## config.mk

```make
export PLATFORM = ihp-sg13g2
export DESIGN_NAME = alu_pipe
export DESIGN_NICKNAME = d
export VERILOG_FILES = /design/src/rtl/alu_pkg.sv /design/src/rtl/alu_fifo.sv /design/src/rtl/alu_pipe.sv
export SDC_FILE = /design/constraint.sdc
export NUM_CORES = 1
export LEC_CHECK = 0
export BUFFER_PORTS_ARGS = -buffer_cell sg13g2_buf_4
export CAP_MARGIN = 15
export CORE_UTILIZATION = 47
export CTS_CLUSTER_DIAMETER = 50
export DETAILED_ROUTE_END_ITERATION = 12
export PLACE_DENSITY = 0.77
export SLEW_MARGIN = 15
export SYNTH_ARGS = -nofsm -noshare
export SYNTH_HDL_FRONTEND = slang
export SYNTH_HIERARCHICAL = 1
export SYNTH_SLANG_ARGS = --single-unit
```

## constraint.sdc

```tcl
create_clock -name clk -period 2.45 [get_ports clk]
set_input_delay 0.245 -clock clk [delete_from_list [all_inputs] [get_ports clk]]
set_output_delay 0.245 -clock clk [all_outputs]
set_load 0.05 [all_outputs]
```

## src/rtl/alu_pkg.sv

```systemverilog
// rtl/alu_pkg.sv - shared opcode enum and result-entry flag struct for the ALU pipe
package alu_pkg;

    // Opcodes 0..10; encodings 11..15 are illegal and flagged through err.
    typedef enum logic [3:0] {
        OP_ADD    = 4'd0,
        OP_SUB    = 4'd1,
        OP_XOR    = 4'd2,
        OP_AND    = 4'd3,
        OP_OR     = 4'd4,
        OP_XNOR   = 4'd5,
        OP_NAND   = 4'd6,
        OP_DECA   = 4'd7,
        OP_INCB2  = 4'd8,
        OP_ACC    = 4'd9,
        OP_CLRACC = 4'd10
    } op_e;

    // Status half of a result entry. The result value C sits above these
    // bits in the FIFO word, because its width follows OUT_WIDTH.
    typedef struct packed {
        logic ovf;
        logic zero;
        logic err;
    } res_flags_t;

    localparam int FLAG_W = $bits(res_flags_t);

endpackage

```

## src/rtl/alu_fifo.sv

```systemverilog
// rtl/alu_fifo.sv - circular result buffer between the ALU stage and the output
//
// Ports:
//   clk, rst_n  clock, synchronous active-low reset (clears pointers and count)
//   push, din   write din at the tail (ignored when full)
//   pop         drop the head (ignored when empty)
//   dout        current head entry
//   count       number of stored entries
//   full, empty occupancy status
module alu_fifo #(
    parameter int WIDTH = 8,
    parameter int DEPTH = 2,
    localparam int PTR_W = (DEPTH > 1) ? $clog2(DEPTH) : 1,
    localparam int CNT_W = $clog2(DEPTH + 1)
) (
    input  logic             clk,
    input  logic             rst_n,
    input  logic             push,
    input  logic             pop,
    input  logic [WIDTH-1:0] din,
    output logic [WIDTH-1:0] dout,
    output logic [CNT_W-1:0] count,
    output logic             full,
    output logic             empty
);

    localparam logic [PTR_W-1:0] LAST_PTR  = PTR_W'(DEPTH - 1);
    localparam logic [CNT_W-1:0] DEPTH_CNT = CNT_W'(DEPTH);

    logic [WIDTH-1:0] mem_q [DEPTH];
    logic [PTR_W-1:0] rd_ptr_q, rd_ptr_d;
    logic [PTR_W-1:0] wr_ptr_q, wr_ptr_d;
    logic [CNT_W-1:0] count_q, count_d;
    logic             do_push;
    logic             do_pop;

    // Pointers wrap explicitly so non-power-of-two depths work.
    function automatic logic [PTR_W-1:0] ptr_inc(input logic [PTR_W-1:0] p);
        return (p == LAST_PTR) ? '0 : p + PTR_W'(1);
    endfunction

    assign full    = (count_q == DEPTH_CNT);
    assign empty   = (count_q == '0);
    assign do_push = push && !full;
    assign do_pop  = pop && !empty;
    assign dout    = mem_q[rd_ptr_q];
    assign count   = count_q;

    always_comb begin
        rd_ptr_d = rd_ptr_q;
        wr_ptr_d = wr_ptr_q;
        count_d  = count_q;
        if (do_push) begin
            wr_ptr_d = ptr_inc(wr_ptr_q);
        end
        if (do_pop) begin
            rd_ptr_d = ptr_inc(rd_ptr_q);
        end
        // Simultaneous push and pop leaves the count alone.
        case ({do_push, do_pop})
            2'b10:   count_d = count_q + CNT_W'(1);
            2'b01:   count_d = count_q - CNT_W'(1);
            default: count_d = count_q;
        endcase
    end

    always_ff @(posedge clk) begin
        if (!rst_n) begin
            rd_ptr_q <= '0;
            wr_ptr_q <= '0;
            count_q  <= '0;
        end else begin
            rd_ptr_q <= rd_ptr_d;
            wr_ptr_q <= wr_ptr_d;
            count_q  <= count_d;
        end
    end

    // Storage needs no reset: the pointers and count define what is valid.
    always_ff @(posedge clk) begin
        if (rst_n && do_push) begin
            mem_q[wr_ptr_q] <= din;
        end
    end

endmodule

```

## src/rtl/alu_pipe.sv

```systemverilog
// rtl/alu_pipe.sv - two-stage signed ALU with accumulator and buffered results
//
// Ports:
//   clk, rst_n          clock, synchronous active-low reset
//   ALU_en              enables new accepts; queued work drains regardless
//   in_valid, in_ready  request handshake
//   op, sat_en, A, B    opcode, saturation enable, signed operands
//   out_valid, out_ready result handshake on the FIFO head
//   C, ovf, zero, err   head result and flags (all 0 when out_valid=0)
module alu_pipe #(
    parameter int DATA_WIDTH = 5,
    parameter int OUT_WIDTH  = DATA_WIDTH + 1,
    parameter int DEPTH      = 2
) (
    input  logic                  clk,
    input  logic                  rst_n,
    input  logic                  ALU_en,
    input  logic                  in_valid,
    output logic                  in_ready,
    input  logic [3:0]            op,
    input  logic                  sat_en,
    input  logic [DATA_WIDTH-1:0] A,
    input  logic [DATA_WIDTH-1:0] B,
    output logic                  out_valid,
    input  logic                  out_ready,
    output logic [OUT_WIDTH-1:0]  C,
    output logic                  ovf,
    output logic                  zero,
    output logic                  err
);

    import alu_pkg::*;

    localparam int DW    = DATA_WIDTH;
    localparam int OW    = OUT_WIDTH;
    localparam int EW    = OW + FLAG_W;
    localparam int CNT_W = $clog2(DEPTH + 1);

    // Clamp limits: D_* for DATA_WIDTH-range ops, O_* for the accumulator.
    localparam logic signed [OW-1:0] D_MAX = {{(OW-DW+1){1'b0}}, {(DW-1){1'b1}}};
    localparam logic signed [OW-1:0] D_MIN = {{(OW-DW+1){1'b1}}, {(DW-1){1'b0}}};
    localparam logic signed [OW-1:0] O_MAX = {1'b0, {(OW-1){1'b1}}};
    localparam logic signed [OW-1:0] O_MIN = {1'b1, {(OW-1){1'b0}}};
    localparam logic signed [OW-1:0] ONE   = OW'(1);
    localparam logic signed [OW-1:0] TWO   = OW'(2);
    localparam logic [CNT_W:0]       DEPTH_OCC = (CNT_W+1)'(DEPTH);

    // Stage 1 registers
    logic                 s1_valid_q, s1_valid_d;
    logic [3:0]           s1_op_q, s1_op_d;
    logic                 s1_sat_q, s1_sat_d;
    logic signed [DW-1:0] s1_a_q, s1_a_d;
    logic signed [DW-1:0] s1_b_q, s1_b_d;
    logic signed [OW-1:0] acc_q, acc_d;

    // Datapath
    logic signed [OW-1:0] a_ext, b_ext;
    logic signed [OW-1:0] exact;
    logic signed [OW:0]   acc_sum;
    logic [DW-1:0]        logic_r;
    logic                 is_arith;
    logic                 is_logic;
    logic signed [OW-1:0] res_c;
    res_flags_t           res_flags;

    // FIFO side
    logic [CNT_W-1:0]     fifo_count;
    logic                 fifo_full;
    logic                 fifo_empty;
    logic [EW-1:0]        fifo_dout;
    logic [CNT_W:0]       occupancy;
    logic                 accept;
    logic [OW-1:0]        head_c;
    res_flags_t           head_flags;

    // Entries already in the FIFO plus the one in stage 1 must leave room;
    // a pop in the same cycle is deliberately not credited.
    assign occupancy = {1'b0, fifo_count} + (CNT_W+1)'(s1_valid_q);
    assign in_ready  = rst_n && ALU_en && !fifo_full && (occupancy < DEPTH_OCC);
    assign accept    = in_valid && in_ready;

    always_comb begin
        s1_valid_d = accept;
        s1_op_d    = s1_op_q;
        s1_sat_d   = s1_sat_q;
        s1_a_d     = s1_a_q;
        s1_b_d     = s1_b_q;
        if (accept) begin
            s1_op_d  = op;
            s1_sat_d = sat_en;
            s1_a_d   = A;
            s1_b_d   = B;
        end
    end

    assign a_ext = {{(OW-DW){s1_a_q[DW-1]}}, s1_a_q};
    assign b_ext = {{(OW-DW){s1_b_q[DW-1]}}, s1_b_q};

    always_comb begin
        exact     = '0;
        acc_sum   = '0;
        logic_r   = '0;
        is_arith  = 1'b0;
        is_logic  = 1'b0;
        res_c     = '0;
        res_flags = '0;
        acc_d     = acc_q;

        case (s1_op_q)
            OP_ADD:   begin exact = a_ext + b_ext; is_arith = 1'b1; end
            OP_SUB:   begin exact = a_ext - b_ext; is_arith = 1'b1; end
            OP_DECA:  begin exact = a_ext - ONE;   is_arith = 1'b1; end
            OP_INCB2: begin exact = b_ext + TWO;   is_arith = 1'b1; end
            OP_XOR:   begin logic_r = s1_a_q ^ s1_b_q;    is_logic = 1'b1; end
            OP_AND:   begin logic_r = s1_a_q & s1_b_q;    is_logic = 1'b1; end
            OP_OR:    begin logic_r = s1_a_q | s1_b_q;    is_logic = 1'b1; end
            OP_XNOR:  begin logic_r = ~(s1_a_q ^ s1_b_q); is_logic = 1'b1; end
            OP_NAND:  begin logic_r = ~(s1_a_q & s1_b_q); is_logic = 1'b1; end
            OP_ACC: begin
                // One extra bit catches the OUT_WIDTH overflow: the top two
                // bits of the sum disagree exactly when it is out of range.
                acc_sum       = {acc_q[OW-1], acc_q} + {a_ext[OW-1], a_ext};
                res_flags.ovf = acc_sum[OW] ^ acc_sum[OW-1];
                if (res_flags.ovf && s1_sat_q) begin
                    res_c = acc_sum[OW] ? O_MIN : O_MAX;
                end else begin
                    res_c = acc_sum[OW-1:0];
                end
                acc_d = res_c;
            end
            OP_CLRACC: acc_d = '0;
            default:   res_flags.err = 1'b1;
        endcase

        if (is_logic) begin
            res_c = {{(OW-DW){logic_r[DW-1]}}, logic_r};
        end

        // OUT_WIDTH >= DATA_WIDTH+1 holds these results exactly, so the
        // range test is a plain signed compare against the DATA_WIDTH limits.
        if (is_arith) begin
            res_c = exact;
            if (exact > D_MAX) begin
                res_flags.ovf = 1'b1;
                if (s1_sat_q) res_c = D_MAX;
            end else if (exact < D_MIN) begin
                res_flags.ovf = 1'b1;
                if (s1_sat_q) res_c = D_MIN;
            end
        end

        res_flags.zero = (res_c == '0);

        // The accumulator only moves when its op actually leaves stage 1.
        if (!s1_valid_q) begin
            acc_d = acc_q;
        end
    end

    always_ff @(posedge clk) begin
        if (!rst_n) begin
            s1_valid_q <= 1'b0;
            s1_op_q    <= '0;
            s1_sat_q   <= 1'b0;
            s1_a_q     <= '0;
            s1_b_q     <= '0;
            acc_q      <= '0;
        end else begin
            s1_valid_q <= s1_valid_d;
            s1_op_q    <= s1_op_d;
            s1_sat_q   <= s1_sat_d;
            s1_a_q     <= s1_a_d;
            s1_b_q     <= s1_b_d;
            acc_q      <= acc_d;
        end
    end

    // Stage 1 always empties into the FIFO: in_ready guaranteed the slot.
    alu_fifo #(
        .WIDTH (EW),
        .DEPTH (DEPTH)
    ) u_fifo (
        .clk   (clk),
        .rst_n (rst_n),
        .push  (s1_valid_q),
        .pop   (out_ready),
        .din   ({res_c, res_flags}),
        .dout  (fifo_dout),
        .count (fifo_count),
        .full  (fifo_full),
        .empty (fifo_empty)
    );

    assign head_c     = fifo_dout[EW-1:FLAG_W];
    assign head_flags = fifo_dout[FLAG_W-1:0];
    assign out_valid  = !fifo_empty;
    assign C          = out_valid ? head_c : '0;
    assign ovf        = out_valid && head_flags.ovf;
    assign zero       = out_valid && head_flags.zero;
    assign err        = out_valid && head_flags.err;

endmodule
```

Word-level counts from Yosys, hierarchy flattened
Memory sizes are Yosys's and may differ from the RTL's. A register that Yosys moved wholly into a read port is not among the register bits.
Cells that the tools add are included.
{"block": "op_classes", "n_bitwise": 6, "multipliers": 0, "addsub": 10, "reduce_logical": 22, "eq_ne": 13, "n_shift": 0, "n_div": 0, "magnitude_cmp": 3, "mux": 27}
{"operator": "$mux 6", "count": 10}
{"operator": "$pmux 5 s5", "count": 1}
{"operator": "$pmux 6 s4", "count": 1}
{"operator": "$eq 4x3->1 const B", "count": 4}
{"operator": "$mux 1", "count": 13}
{"operator": "$eq 4x4->1 const B", "count": 3}
{"operator": "$pmux 6 s2", "count": 1}
{"operator": "$logic_and 1x1->1", "count": 11}
{"operator": "$reduce_or 11->1", "count": 1}
{"operator": "$not 5->5", "count": 2}
{"operator": "$eq 4x2->1 const B", "count": 2}
{"operator": "$add 6x5->7", "count": 1}
{"operator": "$add 5x3->6 const B", "count": 1}
{"operator": "$add 5x5->6", "count": 1}
{"operator": "$gt 6x5->1 const B", "count": 1}
{"operator": "$logic_not 6->1", "count": 1}
{"operator": "$lt 6x5->1 const B", "count": 1}
{"operator": "$sub 5x2->6 const B", "count": 1}
{"operator": "$sub 5x5->6", "count": 1}
{"operator": "$and 5x5->5", "count": 1}
{"operator": "$or 5x5->5", "count": 1}
{"operator": "$reduce_or 5->1", "count": 1}
{"operator": "$xor 5x5->5", "count": 1}
{"operator": "$eq 2x2->1 const B", "count": 2}
{"operator": "15 further kinds", "count": 18}
{"block": "word_totals", "ramBits": 18, "memories": 1, "latchBits": 0, "elab_cells": 91, "reg_bits": 26, "rom_bits": 0, "output_inout_bits": 11, "inputBits": 20}
{"memory": "u_fifo.mem_q", "depth": 2, "width": 9, "rd": 1, "rd_ports_with_merged_regs": 1, "write_ports": 1, "line": "alu_fifo.sv:30", "text": "logic [WIDTH-1:0] mem_q [DEPTH];"}

Logic depth before layout (Yosys ltp)
Gate-level depths: netlist of run 1.
{"block": "logic_depth", "word_depth": 8, "depth_mapped": 13, "depth_no_buf": 11}

By module
Netlist of run 1, hierarchy kept.
{"mod": "alu_pipe", "n_inst": 1, "cells_each": 355, "area_per_inst_um2": 4343.1, "seq_area_each_um2": 1077.8}
{"mod": "alu_fifo", "n_inst": 1, "cells_each": 79, "area_per_inst_um2": 1928.7, "seq_area_each_um2": 1126.7}

Least setup slack after synthesis of run 1
Ideal clock, no wire load.
{"block": "synth_timing", "kind": "flip-flop to flip-flop", "from": "reg u_fifo.count_q[0], in the netlist u_fifo/count[0]", "to": "reg s1_op_q[2]", "arrival_time_ns": 1.768, "path_stages_with_launch": 11, "setup_ns": 0.117, "path_buffers": 1, "slack_ns": 0.565, "required_ns": 2.333, "synth_period_minus_slack_ns": 1.885, "cell_sequence": "dfrbpq_1 -> nand2b_2 -> inv_4 -> nor2_1 -> nand3_1 -> a21oi_1 -> nand2_1 -> inv_1 -> buf_1 -> o21ai_1 -> and2_1"}
{"block": "synth_via", "elab_chain_len": 5, "word_cells_on_any_way": 7, "classes_between": "1 x add/sub; 1 x order compare; 1 x eq/ne; 4 x reduce/logical"}
{"element": "start, declared", "line": "alu_fifo.sv:33", "text": "logic [CNT_W-1:0] count_q, count_d;"}
{"element": "start signal, assigned", "line": "alu_fifo.sv:75", "text": "count_q <= count_d;"}
{"element": "$eq 2x2->1", "line": "alu_fifo.sv:42", "text": "assign full = (count_q == DEPTH_CNT);"}
{"element": "via fifo_full", "line": "alu_pipe.sv:68", "text": "logic fifo_full;"}
{"element": "$logic_not 1->1", "line": "alu_pipe.sv:79", "text": "assign in_ready = rst_n && ALU_en && !fifo_full && (occupancy < DEPTH_OCC);"}
{"element": "$logic_and 1x1->1 (2 in series)", "line": "alu_pipe.sv:79"}
{"element": "via in_ready", "line": "alu_pipe.sv:19", "text": "output logic in_ready,"}
{"element": "$logic_and 1x1->1", "line": "alu_pipe.sv:80", "text": "assign accept = in_valid && in_ready;"}
{"element": "end signal, assigned", "line": "alu_pipe.sv:170", "text": "s1_op_q <= s1_op_d;"}
{"element": "end, declared", "line": "alu_pipe.sv:50", "text": "logic [3:0] s1_op_q, s1_op_d;"}
The timed path passes the listed nets, and every way through them passes these cells.
A chain may end at the register's enable or synchronous reset.

Final worst setup path of run 1
{"block": "layout_timing", "from": "reg s1_op_q[2]", "to": "mem u_fifo/mem_q[0][4] (netlist bit)"}
{"block": "layout_via", "elab_chain_len": 6, "word_cells_on_any_way": 25, "classes_between": "2 x order compare; 9 x eq/ne; 11 x mux; 3 x reduce/logical"}
{"element": "$eq 4x4->1 (tied with other cells)", "line": "alu_pipe.sv:109", "text": "case (s1_op_q)"}
{"element": "$pmux 6 s4", "line": "alu_pipe.sv:109"}
{"element": "$lt 6x5->1 or $mux 6 (tied branches)", "line": "alu_pipe.sv:146, alu_pipe.sv:148"}
{"element": "$mux 6", "line": "alu_pipe.sv:146", "text": "end else if (exact < D_MIN) begin"}
{"element": "$mux 6", "line": "alu_pipe.sv:143", "text": "if (exact > D_MAX) begin"}
{"element": "$mux 6 (*)", "line": "alu_pipe.sv:141", "text": "if (is_arith) begin"}
{"element": "via res_c[1]", "line": "alu_pipe.sv:63", "text": "logic signed [OW-1:0] res_c;"}
{"element": "end, declared", "line": "alu_fifo.sv:30"}
The timed path passes the listed nets; every way through them passes the cells marked *.

==> results.md, run 1 <==
- Largest cells by area after synthesis: dfrbpq_1 (35%), mux2_1 (9.8%), o21ai_1 (6.2%)
- Nets: 545
- DP Area: 6980 sq um
- CP Capture Type: flip-flop
- Root Buffer: buf_4
- Metal3 WL: 5.00 mm
- HP Class: input port to flip-flop
- H-tree levels: 3
- Status: complete, no violations
- FP Rows: 30
- Setup Viol. Count Final: 0
- Share of the synthesized area in the top cell type: 0.351
- Share of layout cells above drive strength 1: 0.0951
- Die X: 151 microns
- Drt total wl: 12.3 mm
- Max clock buf depth: 2
- Core ar.: 13100 sq um
- Die span in y: 151 microns
- Hold Violations, Final: 0
- CTS buffer count: 9
- Filler Cell Count: 769
- Cell taking the most area after synthesis: dfrbpq_1
- R2R setup slack: 230 ps
- Routed WL per cell: 23.3 microns
- Io pins: 31
- Ys Warns: 4
- HP Start: B[0]
- Largest net degree at the start of global routing: 9
- Total global-route track usage: 0.0789
- Via count: 3258
- Most used cell, CP: a221oi_1
- CTS Hold Buffers Added: 0
- Fmax: 450 MHz
- Max VDD drop: 0.00392 V
- WL Metal2: 6.54 mm
- Critical path launch point type: flip-flop
- DRC errors left: 0
- Max-fanout violation count: 0
- Worst Path Max Fanout: 6
- Fin area: 7130 sq um
- Tap cells: 0
- Area grow syn2layout: 13.6%
- Top FF cell, synth: dfrbpq_1
- Final period util: 0.907
- Register area: 2200 sq um
- Dpl hpwl: 9.69 mm
- Least-Margin Pin Slew: 430 ps
- Slew Limit Headroom: 0.829
- Worst skew pair latency: 240 ps
- Maximum capacitance violations: 0
- Syn Inst Count: 434
- Global-route wire length before repair: 20.5 mm
- CP max stage cell: a221oi_1
- Sequential-to-total area share from yosys stat: 0.351
- Gr ovfl total: 0
- Power Dens Cells: 250 nW/um^2
- Full die area: 22700 sq um
- Synth Cell Area: 6270 sq um
- WS Path Type: flip-flop to flip-flop
- Worst r2r src: s1_op_q[2]
- # port buffers: 30
- Final TNS setup: 0 ps
- Worst Path Arrival: 2340 ps
- Reg clk slew, reported paths: 60 ps
- Req. time, crit path: 2570 ps
- Antenna diode count: 0
- Dominant cell by count in the synthesized netlist: dfrbpq_1
- Post-CTS Setup Bufs: 0
- Worst hold path endpoint: s1_b_q[0]
- Post-synth top cells: dfrbpq_1 (45), o21ai_1 (43), nand2_1 (36)
- Fin crit period: 2220 ps
- CP cell instances: buf_1 -> nor2b_1 -> a221oi_1 -> a21o_1 -> and3_1 -> a221oi_1 -> a22oi_1 -> nor3_2 -> nand3_1 -> and2_1 -> nand2b_1 -> mux2_1
- Synth Register Bits: 45
- Clk_skew: 12.6 ps
- CP max stage delay: 270 ps
- Clock sink count: 45
- 1st-iter DRT viols: 202
- WHS Path Cells: 4
- DR pass1 iterations: 4
- RSZ-0062 raised after global routing: no
- Metal4 wire length: 692 microns
- DR vias/cell: 6.19
- Initial Util: 0.480
- Final Max Tran Viols: 0
- Multi-input gate area: 3660 sq um
- Placer Congestion: 0.499
- Total power: 1.78 mW
- CTS tree: done
- Syn_area_per_cell: 14.5 sq um
- Leak: 399 nW
- Post-DRT Antenna Nets: 0
- Initial antenna violation count: 0
- Synth cell types: 37
- Critical R2R Capture: u_fifo/mem_q[0][4]
- CTS resizes: 0
- Vias in the first global route: 3271
- Fin Hold WS: 231 ps
- R2R depth: 12
==> layer usage <==
layer | GRT usage | vias up | part of all wire
Metal2 | 0.209 | 1444 | 0.53
Metal1 | - | 1694 | -
Metal3 | 0.115 | 118 | 0.41
Metal5 | 0 | - | 0.0016
Metal4 | 0.00245 | 2 | 0.056
==> metrics by stage <==
stage	instances	util	setup slack, ps
6_report	526	0.546	227
5_1_grt	526	0.546	36.4
4_1_cts	526	0.546	260
3_5_place_dp	514	0.534	275
3_3_place_gp	514	0.534	344
2_1_floorplan	477	-	565
==> worst max-delay path, delay by kind of cell, from the launching register on <==
family	cells	cell delay, ps
flops	1	230
compound gates	4	680
mux	1	130
buf+inv	1	150
simple gates	6	940
==> worst max path at each step <==
stage	from	to	slack (ps)
2_1_floorplan	u_fifo/count[0]	s1_op_q[2]	570
3_3_place_gp	s1_op_q[2]	u_fifo/mem_q[1][4]	340
3_5_place_dp	s1_op_q[2]	u_fifo/mem_q[0][4]	270
4_1_cts	s1_op_q[2]	u_fifo/mem_q[0][4]	260
5_1_grt	s1_op_q[2]	u_fifo/mem_q[1][3]	40
6_report	s1_op_q[2]	u_fifo/mem_q[0][4]	230
==> power breakdown <==
group	switching [mW]	internal (mW)	total, mW
combinational	0.155	0.178	0.333
clock	0.181	0.139	0.320
sequential	0.0328	1.10	1.13
total	0.369	1.42	1.78
==> cell families after synthesis <==
group | synth area share
flip-flops | 0.351
other | 0.00231
buffers and inverters | 0.0622
XOR/XNOR | 0.0509
multiplexers | 0.104
AND/OR/NAND/NOR | 0.277
AO/OA/AOI/OAI | 0.152
==> final cells by class <==
cell class | instances | share of cell area
clock inverter | 3 | 0.00229
tie | 45 | 0.0458
inverter | 18 | 0.0145
sequential | 45 | 0.309
timing repair buffer | 64 | 0.0957
clock buffer | 9 | 0.0183
multi-input combinational | 342 | 0.514
==> cells in the final DEF (no fill, tap or decap) <==
| cell | instances |
|---|---|
| a221oi_1 | 9 |
| nand2_2 | 2 |
| nor2b_2 | 1 |
| nor2b_1 | 24 |
| or2_1 | 3 |
| dfrbpq_1 | 45 |
| or3_1 | 5 |
| a21oi_1 | 25 |
| nand2b_2 | 2 |
| a21o_1 | 4 |
| mux2_1 | 34 |
| nor4_2 | 1 |
| or2_2 | 1 |
| nor3_1 | 17 |
| nand3_1 | 14 |
| nor2_1 | 29 |
| o21ai_1 | 43 |
| buf_4 | 39 |
| tiehi | 45 |
| inv_4 | 1 |
| nand2_1 | 36 |
| or4_1 | 1 |
| mux4_1 | 1 |
| buf_1 | 34 |
| and3_1 | 4 |
| inv_1 | 20 |
| nor3_2 | 3 |
| xor2_1 | 5 |
| xnor2_1 | 17 |
| nand2b_1 | 8 |
| and2_1 | 24 |
| a22oi_1 | 14 |
| nand3b_1 | 7 |
| nand4_1 | 4 |
| nor4_1 | 4 |
==> sequential cells by signal, summed over array words and instances (netlist names), named ones only <==
| name | cells |
|---|---|
| acc_q | 6 |
| s1_a_q | 5 |
| s1_b_q | 5 |
| s1_op_q | 4 |
| s1_sat_q | 1 |
| s1_valid_q | 1 |
| u_fifo/count | 2 |
| u_fifo/mem_q | 18 |
| u_fifo/rd_ptr_q | 1 |
| u_fifo/wr_ptr_q | 1 |
Power figures use the tool's default switching activity.
==> inputs of run 2 (changes only) <==
--- a/config.mk
+++ b/config.mk
@@ -7,10 +7,12 @@
 export LEC_CHECK = 0
 export BUFFER_PORTS_ARGS = -buffer_cell sg13g2_buf_4
 export CAP_MARGIN = 15
+export CELL_PAD_IN_SITES_DETAIL_PLACEMENT = 0
+export CELL_PAD_IN_SITES_GLOBAL_PLACEMENT = 1
 export CORE_UTILIZATION = 47
 export CTS_CLUSTER_DIAMETER = 50
 export DETAILED_ROUTE_END_ITERATION = 12
-export PLACE_DENSITY = 0.77
+export PLACE_DENSITY = 0.92
 export SLEW_MARGIN = 15
 export SYNTH_ARGS = -nofsm -noshare
 export SYNTH_HDL_FRONTEND = slang
==> results.md, run 2 (synthesis results as in run 1) <==
- Sw Ratio: 0.199 (was 0.207)
- Multi-input gate area: 3660 sq um (unchanged)
- CP cell instances: buf_1 -> nor2b_1 -> a221oi_1 -> a21o_1 -> and3_1 -> a221oi_1 -> a22oi_1 -> nor3_2 -> nand3_1 -> and2_1 -> nand2b_1 -> mux2_1 (unchanged)
- DR vias/cell: 5.96 (was 6.19)
- Share of layout cells above drive strength 1: 0.0962 (was 0.0951)
- Most used cell, CP: a221oi_1 (unchanged)
- H-tree levels: 3 (unchanged)
- Filler Cell Count: 759 (was 769)
- Power Dens Cells: 248 nW/um^2 (was 250 nW/um^2)
- Leak: 398 nW (was 399 nW)
- Final period util: 0.915 (was 0.907)
- CTS Hold Buffers Added: 0 (unchanged)
- Antenna diode count: 0 (unchanged)
- Most frequent cells in the layout: dfrbpq_1 (45), tiehi (45), o21ai_1 (43), buf_4 (39), buf_1 (37) (was dfrbpq_1 (45), tiehi (45), o21ai_1 (43), buf_4 (39), nand2_1 (36))
- Metal3 WL: 4.83 mm (was 5.00 mm)
- HP Class: input port to flip-flop (unchanged)
- WS Path Type: flip-flop to flip-flop (unchanged)
- RSZ-0062 raised after global routing: no (unchanged)
- Initial antenna violation count: 0 (unchanged)
- Req. time, crit path: 2570 ps (about the same)
- Setup Viol. Count Final: 0 (unchanged)
- Global-route wire length before repair: 19.8 mm (was 20.5 mm)
- Hold Violations, Final: 0 (unchanged)
- Die span in y: 151 microns (unchanged)
- Final TNS setup: 0 ps (unchanged)
- CP bufs+invs: 1 (unchanged)
- CP Capture Type: flip-flop (unchanged)
- FP Rows: 30 (unchanged)
- Critical path launch point type: flip-flop (unchanged)
- Die X: 151 microns (unchanged)
- Post-DRT Antenna Nets: 0 (unchanged)
- Int Pwr: 1.42 mW (about the same)
- Routed WL per cell: 22.1 microns (was 23.3 microns)
- Placer Congestion: 0.481 (was 0.499)
- Vias in the first global route: 3275 (was 3271)
- Maximum capacitance violations: 0 (unchanged)
- DRC errors left: 0 (unchanged)
- Fin crit period: 2240 ps (was 2220 ps)
- Seq pwr share: 0.638 (was 0.634)
- Cell family with most CP delay: simple AND/OR/NAND/NOR gates (unchanged)
- Clk_skew: 6.55 ps (was 12.6 ps)
- Biggest register: u_fifo/mem_q (unchanged)
- Largest register FFs: 18 (unchanged)
- Dpl hpwl: 9.34 mm (was 9.69 mm)
- Status: complete, no violations (unchanged)
- Slew Limit Headroom: 0.828 (was 0.829)
- CTS buffer count: 9 (unchanged)
- Via count: 3160 (was 3258)
- Root Buffer: buf_4 (unchanged)
- # port buffers: 30 (unchanged)
- Drt total wl: 11.7 mm (was 12.3 mm)
- Total power: 1.77 mW (was 1.78 mW)
- Clock power share: 0.173 (was 0.179)
- CP max stage delay: 260 ps (was 270 ps)
- Core ar.: 13100 sq um (unchanged)
- CP max stage cell: a221oi_1 (unchanged)
- Max VDD drop: 0.00269 V (was 0.00392 V)
- DP Area: 6990 sq um (was 6980 sq um)
- Io pins: 31 (unchanged)
- Reg clk slew, reported paths: 50 ps (was 60 ps)
- Initial Util: 0.480 (unchanged)
- Tap cells: 0 (unchanged)
- Worst skew pair latency: 230 ps (was 240 ps)
- Gr ovfl total: 0 (unchanged)
- Metal4 wire length: 520 microns (was 692 microns)
- Worst Path Max Fanout: 8 (was 6)
- Largest net degree at the start of global routing: 9 (unchanged)
- Fin area: 7160 sq um (was 7130 sq um)
- Worst Path Arrival: 2360 ps (was 2340 ps)
- Least-Margin Pin Slew: 430 ps (about the same)
- Max-fanout violation count: 0 (unchanged)
- Total global-route track usage: 0.0754 (was 0.0789)
- Final Max Tran Viols: 0 (unchanged)
- NetSw: 0.353 mW (was 0.369 mW)
- Area grow syn2layout: 14.1% (was 13.6%)
- Clock sink count: 45 (unchanged)
- CTS tree: done (unchanged)
- DR pass1 iterations: 4 (unchanged)
- 1st-iter DRT viols: 260 (was 202)
- Register area: 2200 sq um (unchanged)
- Fmax: 446 MHz (was 450 MHz)
- Logic pwr share: 0.189 (was 0.187)
- Max clock buf depth: 2 (unchanged)
- Full die area: 22700 sq um (unchanged)
- WL Metal2: 6.27 mm (was 6.54 mm)
- Nets: 549 (was 545)
- Top Registers: u_fifo/mem_q x18, acc_q x6 (unchanged)
run 2: cell types whose count changed in the layout (fill, tap and decap cells not counted), sizes merged:
cell  before  now
buf       73   77
run 2: routing by layer:
layer,share of wire,up-vias,track usage
Metal3,0.41,90,0.116
Metal1,-,1686,-
Metal2,0.54,1377,0.190
Metal5,0.0060,-,0
Metal4,0.044,7,0.00367
run 2: timing repair:
item / 4_1_cts / 5_1_grt
setup buffers: 0 / 2
resized for setup: 0 / 1
endpoints found under the setup margin: 0 / 6
run 2: power by group through the flow:
stage               clock network (mW)  registers, mW  logic, mW
finish                           0.306           1.13      0.336
global placement                     0           1.14      0.323
global route                     0.346           1.14      0.373
CTS                              0.314           1.13      0.330
floorplan                            0           1.13      0.265
detailed placement                   0           1.15      0.328
run 2: final timing paths:
| path | start | endpoint | slack [ps] | depth (start not counted) |
|---|---|---|---|---|
| worst max register to register | s1_op_q[2] | u_fifo/mem_q[1][4] | 210 | 12 |
| worst min register to register | u_fifo/mem_q[1][3] | u_fifo/mem_q[1][3] | 320 | 1 |
| worst max-delay path | s1_op_q[2] | u_fifo/mem_q[1][4] | 210 | 12 |
| worst min-delay path | op[0] | s1_op_q[0] | 240 | 4 |
run 2: final cells by class:
cell class	count	share of cell area
Inverter	18	0.0144
Sequential cell	45	0.308
Clock buffer	9	0.0183
Tie cell	45	0.0456
Timing Repair Buffer	68	0.0996
Multi-Input combinational cell	342	0.512
Clock inverter	3	0.00228
run 2: worst reg2reg max path, stage delays in order (launching register included):
cell and delay [ps]:
dfrbpq_1 220, buf_1 180, nor2b_1 180, a221oi_1 120
a21o_1 160, and3_1 100, a221oi_1 260, a22oi_1 150
nor3_2 200, nand3_1 200, and2_1 130, nand2b_1 110
mux2_1 130
run 2: through the flow:
stage | cells | util | worst slack [ps] | hold slack [ps]
floorplan | 477 | - | 565 | 299
global placement | 516 | 0.535 | 344 | 310
detailed placement | 516 | 0.535 | 296 | 311
CTS | 528 | 0.547 | 228 | 229
global route | 530 | 0.548 | 9.92 | 216
finish | 530 | 0.548 | 209 | 241
==> inputs of run 3 (changes only) <==
--- a/config.mk
+++ b/config.mk
@@ -12,6 +12,7 @@
 export CORE_UTILIZATION = 47
 export CTS_CLUSTER_DIAMETER = 50
 export DETAILED_ROUTE_END_ITERATION = 12
+export MAX_ROUTING_LAYER = Metal4
 export PLACE_DENSITY = 0.92
 export SLEW_MARGIN = 15
 export SYNTH_ARGS = -nofsm -noshare
==> constraint.sdc (replaced) <==
create_clock -name clk -period 2.45 [get_ports clk]
set_input_delay 0.6125 -clock clk [delete_from_list [all_inputs] [get_ports clk]]
set_output_delay 0.6125 -clock clk [all_outputs]
set_load 0.05 [all_outputs]
==> results.md, run 3 (synthesis results as in run 1) <==
- Inst Count DP: 515 (was 516)
- Most frequent cells in the layout: dfrbpq_1 (45), tiehi (45), o21ai_1 (43), buf_4 (39), nand2_1 (36) (was dfrbpq_1 (45), tiehi (45), o21ai_1 (43), buf_4 (39), buf_1 (37))
- Max clock buf depth: 2 (unchanged)
- Post-CTS Setup Bufs: 0 (unchanged)
- Drt total wl: 11.9 mm (was 11.7 mm)
- H-tree levels: 3 (unchanged)
- Slew Limit Headroom: 0.816 (was 0.828)
- Area grow syn2layout: 13.9% (was 14.1%)
- Placer Congestion: 0.587 (was 0.481)
- Die span in y: 151 microns (unchanged)
- Via count: 3179 (was 3160)
- Antenna diode count: 0 (unchanged)
- Fin crit period: 2250 ps (was 2240 ps)
- Critical path launch point type: flip-flop (unchanged)
- FP Rows: 30 (unchanged)
- PnR worst setup slack: 197 ps (was 209 ps)
- Fin Hold WS: 319 ps (was 241 ps)
- Setup Viol. Count Final: 0 (unchanged)
- Metal4 wire length: 533 microns (was 520 microns)
- Leak: 395 nW (was 398 nW)
- Initial Util: 0.480 (unchanged)
- Maximum capacitance violations: 0 (unchanged)
- Max VDD drop: 0.00268 V (was 0.00269 V)
- Tap cells: 0 (unchanged)
- HP Class: flip-flop to flip-flop (was input port to flip-flop)
- Core ar.: 13100 sq um (unchanged)
- Io pins: 31 (unchanged)
- Clock sink count: 45 (unchanged)
- Total power: 1.78 mW (was 1.77 mW)
- Post-DRT Antenna Nets: 0 (unchanged)
- Gr ovfl total: 0 (unchanged)
- Biggest register: u_fifo/mem_q (unchanged)
- Req. time, crit path: 2560 ps (was 2570 ps)
- DP Worst Slack: 263 ps (was 296 ps)
- Final period util: 0.919 (was 0.915)
- Vias in the first global route: 3081 (was 3275)
- Fmax: 444 MHz (was 446 MHz)
- CP Capture Type: flip-flop (unchanged)
- Finished Core Util: 0.547 (was 0.548)
- DP Area: 6990 sq um (about the same)
- CTS buffer count: 9 (unchanged)
- Least-Margin Pin Slew: 460 ps (was 430 ps)
- Worst Path Max Fanout: 6 (was 8)
- Final Max Tran Viols: 0 (unchanged)
- DRC errors left: 0 (unchanged)
- Die X: 151 microns (unchanged)
- Uppermost routed layer: Metal4 (was Metal5)
- Routed WL per cell: 22.7 microns (was 22.1 microns)
- Max-fanout violation count: 0 (unchanged)
- DR pass1 iterations: 4 (unchanged)
- Final TNS setup: 0 ps (unchanged)
- Top Registers: u_fifo/mem_q x18, acc_q x6 (unchanged)
- WL Metal2: 6.43 mm (was 6.27 mm)
- Largest net degree at the start of global routing: 9 (unchanged)
- Global-route wire length before repair: 19.4 mm (was 19.8 mm)
- Reg clk slew, reported paths: 50 ps (about the same)
- Full die area: 22700 sq um (unchanged)
- 1st-iter DRT viols: 203 (was 260)
- Status: complete, no violations (unchanged)
- CTS tree: done (unchanged)
- Total global-route track usage: 0.103 (was 0.0754)
- Metal3 WL: 4.98 mm (was 4.83 mm)
- Power Dens Cells: 249 nW/um^2 (was 248 nW/um^2)
- Clk_skew: 11.0 ps (was 6.55 ps)
- Worst Path Arrival: 2360 ps (about the same)
- Share of layout cells above drive strength 1: 0.0968 (was 0.0962)
- Filler Cell Count: 776 (was 759)
- RSZ-0062 raised after global routing: no (unchanged)
- Initial antenna violation count: 0 (unchanged)
- CTS Hold Buffers Added: 0 (unchanged)
- # port buffers: 30 (unchanged)
- Worst skew pair latency: 240 ps (was 230 ps)
- Post-route insts no fill: 527 (was 530)
- Hold Violations, Final: 0 (unchanged)
- WS Path Type: flip-flop to flip-flop (unchanged)
- DR vias/cell: 6.03 (was 5.96)
- Dpl hpwl: 9.52 mm (was 9.34 mm)
- Nets: 546 (was 549)
- Root Buffer: buf_4 (unchanged)
- Largest register FFs: 18 (unchanged)
- Fin area: 7150 sq um (was 7160 sq um)
run 3: changes by cell type in the layout (fill, tap and decap cells not counted):
cell	before	now
buf_1	37	35
buf_2	1	0
nor4_1	4	3
nor4_2	1	2
run 3: area by class of cell:
| class | instances | area (sq um) | share of cell area |
|---|---|---|---|
| clock buffer | 9 | 131 | 0.0183 |
| clock inverter | 3 | 16.3 | 0.00229 |
| inverter | 18 | 103 | 0.0145 |
| multi-input combinational | 342 | 3670 | 0.514 |
| sequential | 45 | 2200 | 0.309 |
| tie | 45 | 327 | 0.0457 |
| timing repair buffer | 65 | 689 | 0.0965 |
run 3: critical path: stages, from the launching register on:
cell      delay, ps
dfrbpq_1        230
buf_1           140
buf_1           140
nor2_1           80
a221oi_1         80
a21o_1          140
and3_1          100
a221oi_1        270
a22oi_1         150
nor3_2          220
nand3_1         200
nand2_1          70
nand4_1         150
mux2_1          150
run 3: path summary, 6_finish.rpt:
kind / slack, ps / cells past startpoint / startpoint / to
max reg2reg: 200 / 13 / s1_a_q[1] / u_fifo/mem_q[0][3]
max: 200 / 13 / s1_a_q[1] / u_fifo/mem_q[0][3]
min reg2reg: 320 / 1 / u_fifo/mem_q[1][3] / u_fifo/mem_q[1][3]
min: 320 / 1 / u_fifo/mem_q[1][3] / u_fifo/mem_q[1][3]
run 3: what timing repair did:
item | in CTS | in global routing
resized for setup | 0 | 1
hold endpoints to repair | 0 | 0
endpoints found under the setup margin | 0 | 1
run 3: report_power, final:
part,internal [mW],switching [mW],total (mW)
Clock,0.139,0.177,0.316
Sequential,1.10,0.0335,1.13
Combinational,0.178,0.153,0.331
run 3: routing by layer:
layer   vias to the layer above  GRT usage
Metal1                     1682          -
Metal2                     1393      0.198
Metal3                      104      0.109
Metal4                        0    0.00143
Metal5                        -          -
